[src/rtl/mul2_vector_scorer.sv]
// Exhaustive scorer for bit-sliced 2x2-bit multiplier candidates.
// Each 16-bit word holds one lane per operand pair (lane i: a = i[3:2], b = i[1:0]).
// The vectors are driven, the candidate's products are captured, and the correct bits
// are counted over PASSES passes. Each pass rotates every lane left by one more position.
//
//  state   | meaning
//  --------+---------------------------------------------------------------
//  S_IDLE  | vectors zero, waiting for start
//  S_DRIVE | vectors held for CAND_LAT+1 cycles, product captured on last edge
//  S_COUNT | one captured word scored per cycle, order y0..y3
//  S_NEXT  | rotate vectors and golden left by one lane, advance pass
//  S_DONE  | one-cycle done pulse, results frozen until next start
module mul2_vector_scorer #(
    parameter int  PASSES   = 4,
    parameter int  CAND_LAT = 0,
    localparam int SCORE_W  = $clog2(64*PASSES+1)
) (
    input  logic               clk,
    input  logic               rst_n,
    input  logic               i_start,
    output logic               o_busy,
    output logic               o_done,
    output logic [15:0]        o_a1,
    output logic [15:0]        o_a0,
    output logic [15:0]        o_b1,
    output logic [15:0]        o_b0,
    input  logic [15:0]        i_y3,
    input  logic [15:0]        i_y2,
    input  logic [15:0]        i_y1,
    input  logic [15:0]        i_y0,
    output logic [SCORE_W-1:0] o_score,
    output logic               o_perfect,
    output logic [3:0]         o_word_err
);

    typedef enum logic [2:0] {
        S_IDLE,
        S_DRIVE,
        S_COUNT,
        S_NEXT,
        S_DONE
    } state_t;

    localparam logic [SCORE_W-1:0] FULL_SCORE = SCORE_W'(64*PASSES);
    localparam logic [4:0]         LAST_PASS  = 5'(PASSES-1);
    localparam logic [15:0]        LAT_LOAD   = 16'(CAND_LAT);

    // Golden products of the unrotated vectors, index k = product bit yk
    localparam logic [3:0][15:0] GOLD_BASE = {16'h8000, 16'h4C00, 16'h6AC0, 16'hA0A0};

    state_t             r_state;
    logic [15:0]        r_lat;
    logic [1:0]         r_word;
    logic [4:0]         r_pass;
    logic [15:0]        r_a1, r_a0, r_b1, r_b0;
    logic [3:0][15:0]   r_gold;
    logic [3:0][15:0]   r_ycap;
    logic [SCORE_W-1:0] r_score;
    logic               r_perfect;
    logic [3:0]         r_word_err;
    logic               r_busy;
    logic               r_done;

    logic [15:0]        w_diff;
    logic [4:0]         w_match_cnt;
    logic [SCORE_W-1:0] w_score_nxt;

    function automatic logic [15:0] rotl1(input logic [15:0] x);
        return {x[14:0], x[15]};
    endfunction

    // Correct-bit count of the word currently being scored
    always_comb begin
        w_diff      = r_ycap[r_word] ^ r_gold[r_word];
        w_match_cnt = '0;
        for (int i = 0; i < 16; i++) begin
            w_match_cnt = w_match_cnt + {4'b0000, ~w_diff[i]};
        end
        w_score_nxt = r_score + SCORE_W'(w_match_cnt);
    end

    // Sequencing FSM with all outputs registered
    always_ff @(posedge clk or negedge rst_n) begin
        if (!rst_n) begin
            r_state    <= S_IDLE;
            r_lat      <= '0;
            r_word     <= '0;
            r_pass     <= '0;
            r_a1       <= '0;
            r_a0       <= '0;
            r_b1       <= '0;
            r_b0       <= '0;
            r_gold     <= '0;
            r_ycap     <= '0;
            r_score    <= '0;
            r_perfect  <= 1'b0;
            r_word_err <= '0;
            r_busy     <= 1'b0;
            r_done     <= 1'b0;
        end else begin
            case (r_state)
                S_IDLE: begin
                    if (i_start) begin
                        r_a1       <= 16'hFF00;
                        r_a0       <= 16'hF0F0;
                        r_b1       <= 16'hCCCC;
                        r_b0       <= 16'hAAAA;
                        r_gold     <= GOLD_BASE;
                        r_score    <= '0;
                        r_perfect  <= 1'b0;
                        r_word_err <= '0;
                        r_pass     <= '0;
                        r_lat      <= LAT_LOAD;
                        r_busy     <= 1'b1;
                        r_state    <= S_DRIVE;
                    end
                end
                S_DRIVE: begin
                    if (r_lat == '0) begin
                        r_ycap  <= {i_y3, i_y2, i_y1, i_y0};
                        r_word  <= '0;
                        r_state <= S_COUNT;
                    end else begin
                        r_lat <= r_lat - 16'd1;
                    end
                end
                S_COUNT: begin
                    r_score            <= w_score_nxt;
                    r_word_err[r_word] <= r_word_err[r_word] | (|w_diff);
                    if (r_word == 2'd3) begin
                        if (r_pass == LAST_PASS) begin
                            r_done    <= 1'b1;
                            r_busy    <= 1'b0;
                            r_perfect <= (w_score_nxt == FULL_SCORE);
                            r_a1      <= '0;
                            r_a0      <= '0;
                            r_b1      <= '0;
                            r_b0      <= '0;
                            r_state   <= S_DONE;
                        end else begin
                            r_state <= S_NEXT;
                        end
                    end else begin
                        r_word <= r_word + 2'd1;
                    end
                end
                S_NEXT: begin
                    r_a1 <= rotl1(r_a1);
                    r_a0 <= rotl1(r_a0);
                    r_b1 <= rotl1(r_b1);
                    r_b0 <= rotl1(r_b0);
                    for (int k = 0; k < 4; k++) begin
                        r_gold[k] <= rotl1(r_gold[k]);
                    end
                    r_pass  <= r_pass + 5'd1;
                    r_lat   <= LAT_LOAD;
                    r_state <= S_DRIVE;
                end
                S_DONE: begin
                    r_done  <= 1'b0;
                    r_state <= S_IDLE;
                end
                default: r_state <= S_IDLE;
            endcase
        end
    end

    assign o_busy     = r_busy;
    assign o_done     = r_done;
    assign o_a1       = r_a1;
    assign o_a0       = r_a0;
    assign o_b1       = r_b1;
    assign o_b0       = r_b0;
    assign o_score    = r_score;
    assign o_perfect  = r_perfect;
    assign o_word_err = r_word_err;

endmodule

[config.mk]
export PLATFORM = ihp-sg13g2
export DESIGN_NAME = mul2_vector_scorer
export DESIGN_NICKNAME = d
export VERILOG_FILES = /design/src/rtl/mul2_vector_scorer.sv
export SDC_FILE = /design/constraint.sdc
export NUM_CORES = 1
export LEC_CHECK = 0
export ABC_AREA = 1
export BUFFER_PORTS_ARGS = -buffer_cell sg13g2_buf_2
export CORE_UTILIZATION = 60
export DETAILED_ROUTE_END_ITERATION = 10
export GPL_TIMING_DRIVEN = 0
export PLACE_DENSITY = 0.85
export SYNTH_ARGS = -nofsm -noshare
export SYNTH_HDL_FRONTEND = slang
export SYNTH_SLANG_ARGS = --single-unit
[constraint.sdc]
create_clock -name clk -period 4.26 [get_ports clk]
set_clock_uncertainty 0.2 [all_clocks]
set_input_delay 0.213 -clock clk [delete_from_list [all_inputs] [get_ports clk]]
set_output_delay 0.213 -clock clk [all_outputs]
set_load 0.05 [all_outputs]
# == Word-level counts from Yosys, hierarchy flattened ==
# Index checks and enable logic that the tools add are counted.
# totals
ff_bits,234
wordCells,141
inputBits,67
# classes
n_mux,49
eq_ne,13
n_bitwise,18
n_reduce_logical,19
magnitude_cmp,2
n_addsub,19
# op_table
op,count
$pmux W16 S3,5
$mux W16,10
$pmux W64 S2,1
$bmux W16 S2,2
$mux W64,1
$add A5 B1 Y5,11
$pmux W9 S2,1
$logic_not A16 Y1,1
$not A1 Y1,16
$reduce_or A16 Y1,1
$sub A16 B1 Y16 const B,1
$xor A16 B16 Y16,1
$mux W3,4
$ne A2 B2 Y1 const B,6
$pmux W3 S4,1
$reduce_and A3 Y1,4
$mux W1,10
$pmux W5 S2,1
$add A9 B5 Y9,1
$eq A9 B9 Y1 const B,1
$mux W9,1
$pmux W4 S2,1
$reduce_and A4 Y1,2
$reduce_bool A2 Y1,4
26 further kinds,33

# == Depth between registers and ports, before layout ==
# Gate-level depths: netlist of the first run.
# depth
ltp_word,24
mapped_depth,37

# == Least setup slack after synthesis of the first run ==
# OpenSTA, ideal clock, no wires.
# synth_path
path_kind,register to register
start,register r_word[0]
end,register r_perfect (netlist: o_perfect)
setup_time_ps,118
arrival_ps,2578
required_ps,3942
path_buffers,2
path_stages_with_launch,29
path_slack_ps,1364
cell_sequence,dfrbpq_1 > buf_8 > nand2_2 > buf_8 > o21ai_1 > nor2_2 > xor2_1 > nand3_1 > and2_1 > xnor2_1 > xnor2_1 > xnor2_1 > xnor2_1 > xnor2_1 > xnor2_1 > o21ai_1 > nand2_2 > nand2_2 > nand2_2 > nand2_2 > nand2_2 > nand2_2 > nand2_2 > nor2_2 > nand2_1 > nand2_1 > nor2b_2 > nand2_1 > nand2_1
# synth_between
elab_chain_cells,24
# synth_rtl
item,line,text
"start, declared",53,logic [1:0] r_word;
"start signal, assigned",144,r_word <= r_word + 2'd1;
$bmux W16 S2,74,w_diff = r_ycap[r_word] ^ r_gold[r_word];
$mux W16 (implied by the code),74,
$xor A16 B16 Y16,74,
$not A1 Y1,77,"w_match_cnt = w_match_cnt + {4'b0000, ~w_diff[i]};"
$add A1 B1 Y2,77,
$add A2 B1 Y3,77,
$add A3 B1 Y4,77,
$add A4 B1 Y5,77,
$add A5 B1 Y5 (11 in a row),77,
$add A9 B5 Y9,79,w_score_nxt = r_score + SCORE_W'(w_match_cnt);
$eq A9 B9 Y1,134,r_perfect <= (w_score_nxt == FULL_SCORE);
$mux W1,131,if (r_pass == LAST_PASS) begin
$mux W1,130,if (r_word == 2'd3) begin
$pmux W1 S2,101,case (r_state)
"end signal, assigned",134,
"end, declared",59,logic r_perfect;
# Several ways; a longest one is shown, not always the timed one. The select of a mux whose other input is x is not followed.
# A chain may end at the register's enable or synchronous reset.

# == Worst setup path after layout of the first run ==
# layout_path
start,register r_word[1]
end,register r_perfect (netlist: o_perfect)
# Same word-level chain as after synthesis.

==> flow_summary.json, run 1 <==
{
  "port_buffers": 146,
  "critPathKind": "reg2reg",
  "start_kind": "flop",
  "cts_tree": "built",
  "placement.setup.worst_slack_ps": 337,
  "synth_area_leaders": "dfrbpq_1 56%, nand2_1 9.3%, o21ai_1 6.5%",
  "endpoint_kind": "flop",
  "fin_util_pct": 75.8,
  "crit_path_top_delay_cell": "buf_1",
  "grt_max_degree": 9,
  "period_share_pct": 92.2,
  "max_slew_margin_pct": 83.7,
  "crit_top_cell": "nand2_2",
  "fin_cells": 1630,
  "wirelength_mm": 51.4,
  "finalInstanceArea_sq_um": 25400,
  "ff_latch_area_sq_um": 11500,
  "fmax_mhz": 255,
  "drt-metal2-wl_mm": 25.6,
  "required_ps": 4240,
  "grt_pass1_vias": 10600,
  "drv_fanout": 0,
  "clk_latency_ps": 290,
  "status": "completed",
  "globalRouteOverflowTotal": 0,
  "routedWlPerCell_um": 31.5,
  "taps": 0,
  "muxShareOfSynthArea_pct": 4.06,
  "syn_area_sq_um": 20600,
  "synth_compound_area_share_pct": 12.6,
  "netlist-cell-type-count": 30,
  "final.setup.tns_ps": 0,
  "synth_top_cell_by_area": "dfrbpq_1",
  "drt_iter0_markers": 1029,
  "synthXorXnorAreaFrac_pct": 3.03,
  "synth-simple-area-share_pct": 17.5,
  "antenna_left": 0,
  "n_fill_cell": 1280,
  "max_cap_viol_count": 0,
  "finalWorstSetupSlack_ps": 333,
  "start_util_pct": 61.4,
  "num_vias": 10700,
  "final-hold-violation-count": 0,
  "postPlaceCellArea_sq_um": 22700,
  "viasPerCell": 6.56,
  "p_switching_mw": 1.10,
  "syn-mean-instance-area_sq_um": 16.2,
  "setup_violations": 0,
  "cp_max_fo": 8,
  "root_buffer": "buf_8",
  "layout_min_cycle_time_ps": 3930,
  "synth_top_area_share_pct": 55.7,
  "seq_area_frac_synth_pct": 55.7,
  "grt_setup_unrepaired": "no",
  "dr_wl_metal4_mm": 4.58,
  "dpl.cell_count": 1523,
  "cts_made_buffers": 39,
  "grt_pass1_wl_mm": 78.5,
  "route.detailed.drc": 0,
  "clk_pin_slew_ps": 30,
  "multi_input_area_sq_um": 7640,
  "hold_path_class": "reg2reg",
  "arrival_ps": 3900,
  "pwr-share-seq_pct": 52.7,
  "routabilityCongestion": 0.531,
  "coreArea_sq_um": 33500,
  "tightest_slew_ps": 410,
  "die-width_um": 220,
  "hold_slack_ps": 83.0,
  "num_rows": 48,
  "io_pins": 147,
  "ctsHtreeMaxLevel": 3,
  "dieArea_sq_um": 48500,
  "p_leak_nw": 739,
  "peakVddDrop_mv": 6.30,
  "powerDensity_nw_per_um2": 217,
  "grt_antenna_before_repair": 0,
  "firstDrtPassIters": 5,
  "hpwl_mm": 37.0,
  "cpPeakStageDelay_ps": 230,
  "sw_frac_of_total_pct": 19.8,
  "synth_comb_area_leader": "simple AND/OR/NAND/NOR gates",
  "drv_slew": 0,
  "antenna_cells": 0,
  "layout-drive-gt1-share_pct": 14.2,
  "clockBufferDepth": 3,
  "synth_warnings": 1,
  "die_y_um": 220,
  "ys_seq_elements": 234,
  "area_growth_pct": 23.6,
  "fin_total_pwr_mw": 5.53,
  "grtUsageTotal_pct": 14.1,
  "pwr-share-comb_pct": 12.1,
  "wl_metal3_mm": 21.1,
  "clock_sinks": 234,
  "clkPwrFrac_pct": 35.2,
  "finish.net_count": 1696,
  "p_int_mw": 4.43,
  "synth_nets": 1340,
  "syn_inst": 1273
}
Yosys cell counts:
master / instances
nor2_1: 86
nor2b_2: 1
inv_1: 155
nor2_2: 6
nand4_1: 5
o21ai_1: 148
a21o_1: 3
nor4_1: 2
nand3b_1: 1
inv_2: 3
buf_1: 51
xor2_1: 10
a22oi_1: 61
buf_2: 1
nand2_1: 265
nand2_2: 17
a21oi_1: 55
nor3_1: 10
inv_8: 1
nand2b_1: 5
nor2b_1: 8
buf_4: 1
buf_8: 8
xnor2_1: 33
nand3_1: 47
or2_1: 1
and2_1: 6
a21oi_2: 3
dfrbpq_1: 234
mux2_1: 46
critical path: cells and delay by family (launching register included):
kind,cells,cell delay [ps]
DFF,1,210
AOI/OAI and AO/OA,3,430
xor gates and xnor gates,6,790
and+or+nand+nor,16,1240
buffers and inverters,7,930
layout by cell type (no fill, tap or decap), drive strengths merged, types with 46 or more instances in the layout:
cell type    count
dlygate4sd3     64
nor2            92
nand3           47
o21ai          148
mux2            46
a22oi           61
dfrbpq         234
buf            354
nand2          282
inv            159
a21oi           58
registers in the layout, indices dropped and copies added (netlist names):
signal / count
r_word: 2
r_lat: 16
r_state: 3
o_a1: 16
r_pass: 5
o_score: 9
o_b0: 16
o_busy: 1
o_b1: 16
r_gold: 64
o_perfect: 1
r_ycap: 64
o_word_err: 4
o_done: 1
o_a0: 16
path summary, 6_finish.rpt:
kind | cells past startpoint | start | end | slack [ps]
max | 32 | r_word[1] | o_perfect | 330
min | 2 | r_lat[15] | r_lat[15] | 80
max reg2reg | 32 | r_word[1] | o_perfect | 330
min reg2reg | 2 | r_lat[15] | r_lat[15] | 80
max in group asynchronous | 6 | rst_n | r_ycap[42] | 2800
min in group asynchronous | 3 | rst_n | r_ycap[41] | 260
timing repair:
item	CTS	global route
setup endpoints to repair	0	3
setup buffers	0	1
gates resized for setup	0	1
hold buffers	64	0
hold endpoints to repair	64	0
routing by layer:
layer	part of all wire, %	GRT usage (%)	vias up
Metal5	0.11	0	-
Metal4	8.9	1.41	8
Metal2	50	36.3	5030
Metal1	-	-	5055
Metal3	41	20.4	604
power by group through the flow:
stage	clock (mW)	combinational (mW)	sequential [mW]
2_1_floorplan	0	0.398	2.98
3_3_place_gp	0	0.578	2.95
3_5_place_dp	0	0.614	2.93
4_1_cts	1.93	0.654	2.91
5_1_grt	2.02	0.725	2.92
6_report	1.95	0.669	2.91
logic make-up (layout without fill, tap and decap cells):
family / Yosys count / in the layout
AOI/OAI and AO/OA: 270 / 270
buffers and inverters: 220 / 577
and+or+nand+nor: 460 / 460
DFF: 234 / 234
xor gates and xnor gates: 43 / 43
muxes: 46 / 46
layout make-up:
class,count,area share (%)
Buffer,61,2.29
Inverter,159,3.47
Sequential cell,234,45.1
Timing Repair Buffer,315,12.4
Clock buffer,42,6.72
Multi-Input combinational cell,819,30.1
Note: power is estimated with default switching activity, not from simulation.
==> run 2, diff against run 1 <==
--- a/config.mk
+++ b/config.mk
@@ -9,7 +9,6 @@
 export BUFFER_PORTS_ARGS = -buffer_cell sg13g2_buf_2
 export CORE_UTILIZATION = 60
 export DETAILED_ROUTE_END_ITERATION = 10
-export GPL_TIMING_DRIVEN = 0
 export PLACE_DENSITY = 0.85
 export SYNTH_ARGS = -nofsm -noshare
 export SYNTH_HDL_FRONTEND = slang
==> flow_summary.json, run 2 (synthesized netlist as in run 1, its figures left out) <==
{
  "clk_pin_slew_ps": 30,
  "antenna_left": 0,
  "grtUsageTotal_pct": 12.6,
  "cts_tree": "built",
  "ctsHtreeMaxLevel": 3,
  "grt_pass1_vias": 10200,
  "worst-path-stages": 33,
  "viasPerCell": 6.56,
  "cpLargestDelayFamily": "simple AND/OR/NAND/NOR gates",
  "max_slew_margin_pct": 82.9,
  "crit_path_top_delay_cell": "dfrbpq_1",
  "layout-drive-gt1-share_pct": 13.8,
  "finalWorstSetupSlack_ps": 521,
  "tightest_slew_ps": 430,
  "die-width_um": 220,
  "period_share_pct": 87.8,
  "clk_latency_ps": 290,
  "hold_depth": 2,
  "reg_top3": "r_gold (64), r_ycap (64)",
  "routedWlPerCell_um": 29.4,
  "powerDensity_nw_per_um2": 222,
  "postPlaceCellArea_sq_um": 22200,
  "hpwl_mm": 32.5,
  "peakVddDrop_mv": 5.35,
  "taps": 0,
  "start_kind": "flop",
  "root_buffer": "buf_8",
  "drv_slew": 0,
  "critPathBufInv": 5,
  "clockBufferDepth": 3,
  "placement.setup.worst_slack_ps": 663,
  "cp_max_fo": 8,
  "clkPwrFrac_pct": 35.0,
  "grt_setup_unrepaired": "no",
  "endpoint_kind": "flop",
  "routabilityCongestion": 0.540,
  "final_cell_mix": "265 x nand2_1, 234 x dfrbpq_1, 155 x inv_1, 148 x o21ai_1, 146 x buf_2",
  "dpl.cell_count": 1476,
  "final.setup.tns_ps": 0,
  "cts_made_buffers": 39,
  "r2r_cells": 33,
  "p_switching_mw": 1.10,
  "p_leak_nw": 767,
  "num_rows": 48,
  "pwr-share-comb_pct": 12.3,
  "cpPeakStageDelay_ps": 270,
  "route.detailed.drc": 0,
  "coreArea_sq_um": 33500,
  "max_cap_viol_count": 0,
  "finish.net_count": 1649,
  "start_util_pct": 61.4,
  "wirelength_mm": 46.6,
  "final-hold-violation-count": 0,
  "setup_violations": 0,
  "port_buffers": 146,
  "layout_commonest_cell": "nand2_1",
  "crit_top_cell": "nand2_2",
  "die_y_um": 220,
  "layout_min_cycle_time_ps": 3740,
  "p_int_mw": 4.43,
  "num_vias": 10400,
  "globalRouteOverflowTotal": 0,
  "arrival_ps": 3710,
  "clock_sinks": 234,
  "drv_fanout": 0,
  "io_pins": 147,
  "required_ps": 4230,
  "sw_frac_of_total_pct": 19.8,
  "drt_iter0_markers": 801,
  "cts.repair.resized": 0,
  "status": "completed",
  "grt_max_degree": 9,
  "cts_setup_buffers": 0,
  "grt_pass1_wl_mm": 71.4,
  "dieArea_sq_um": 48500,
  "antenna_cells": 0,
  "n_fill_cell": 1280,
  "area_growth_pct": 21.2,
  "firstDrtPassIters": 5,
  "grt_antenna_before_repair": 0,
  "pwr-share-seq_pct": 52.7,
  "hold_path_class": "reg2reg",
  "finalInstanceArea_sq_um": 24900,
  "fmax_mhz": 267,
  "critPathKind": "reg2reg",
  "fin_cells": 1583
}
==> run 2: layer usage <==
metal / wire length (um) / vias up / track usage, %
Metal5: 121 / - / 0
Metal4: 3530 / 20 / 1.04
Metal3: 19400 / 544 / 18.4
Metal2: 23500 / 4875 / 32.4
Metal1: - / 4942 / -
==> run 2: cell type report <==
class / count / area, sq um / area share, %
clock buffer: 42 / 1710 / 6.85
inverter: 159 / 884 / 3.54
sequential: 234 / 11500 / 46.0
multi-input combinational: 819 / 7640 / 30.6
timing repair buffer: 329 / 3240 / 13.0
==> run 2: worst reg2reg max path: cells and delay by family (launching register included) <==
family	cells	stage delay (ps)
buffers and inverters	5	780
AO/OA/AOI/OAI	2	240
XOR/XNOR	1	170
flip-flops	1	270
AND/OR/NAND/NOR	25	1960
==> run 2: timing repair <==
action / in CTS / in global routing
hold buffers: 65 / 0
endpoints found under the hold margin: 67 / 0
endpoints found under the setup margin: 0 / 0
==> run 2: final timing paths <==
check,from,to,slack (ps)
max in group asynchronous,rst_n,r_ycap[19],2270
min in group asynchronous,rst_n,o_b0[14],320
hold reg to reg,o_done,o_done,90
setup reg to reg,r_word[1],o_perfect,520
hold / removal,o_done,o_done,90
setup / recovery,r_word[1],o_perfect,520
==> run 2: power by group through the flow <==
stage / Combinational, mW / Sequential, mW / Clock [mW]
after floorplan: 0.398 / 2.98 / 0
after global placement: 0.588 / 2.93 / 0
after detailed placement: 0.615 / 2.93 / 0
after CTS: 0.655 / 2.91 / 1.92
after global routing: 0.724 / 2.92 / 2.01
final: 0.680 / 2.91 / 1.93
==> run 2: through the flow <==
step                      hold slack, ps  util, %  power (mW)
after floorplan                     60.6        -        3.38
after global placement              74.8     66.1        3.52
after detailed placement            79.6     66.1        3.55
after CTS                           86.8     74.4        5.49
after global routing                99.3     74.4        5.65
final                               88.1     74.4        5.53
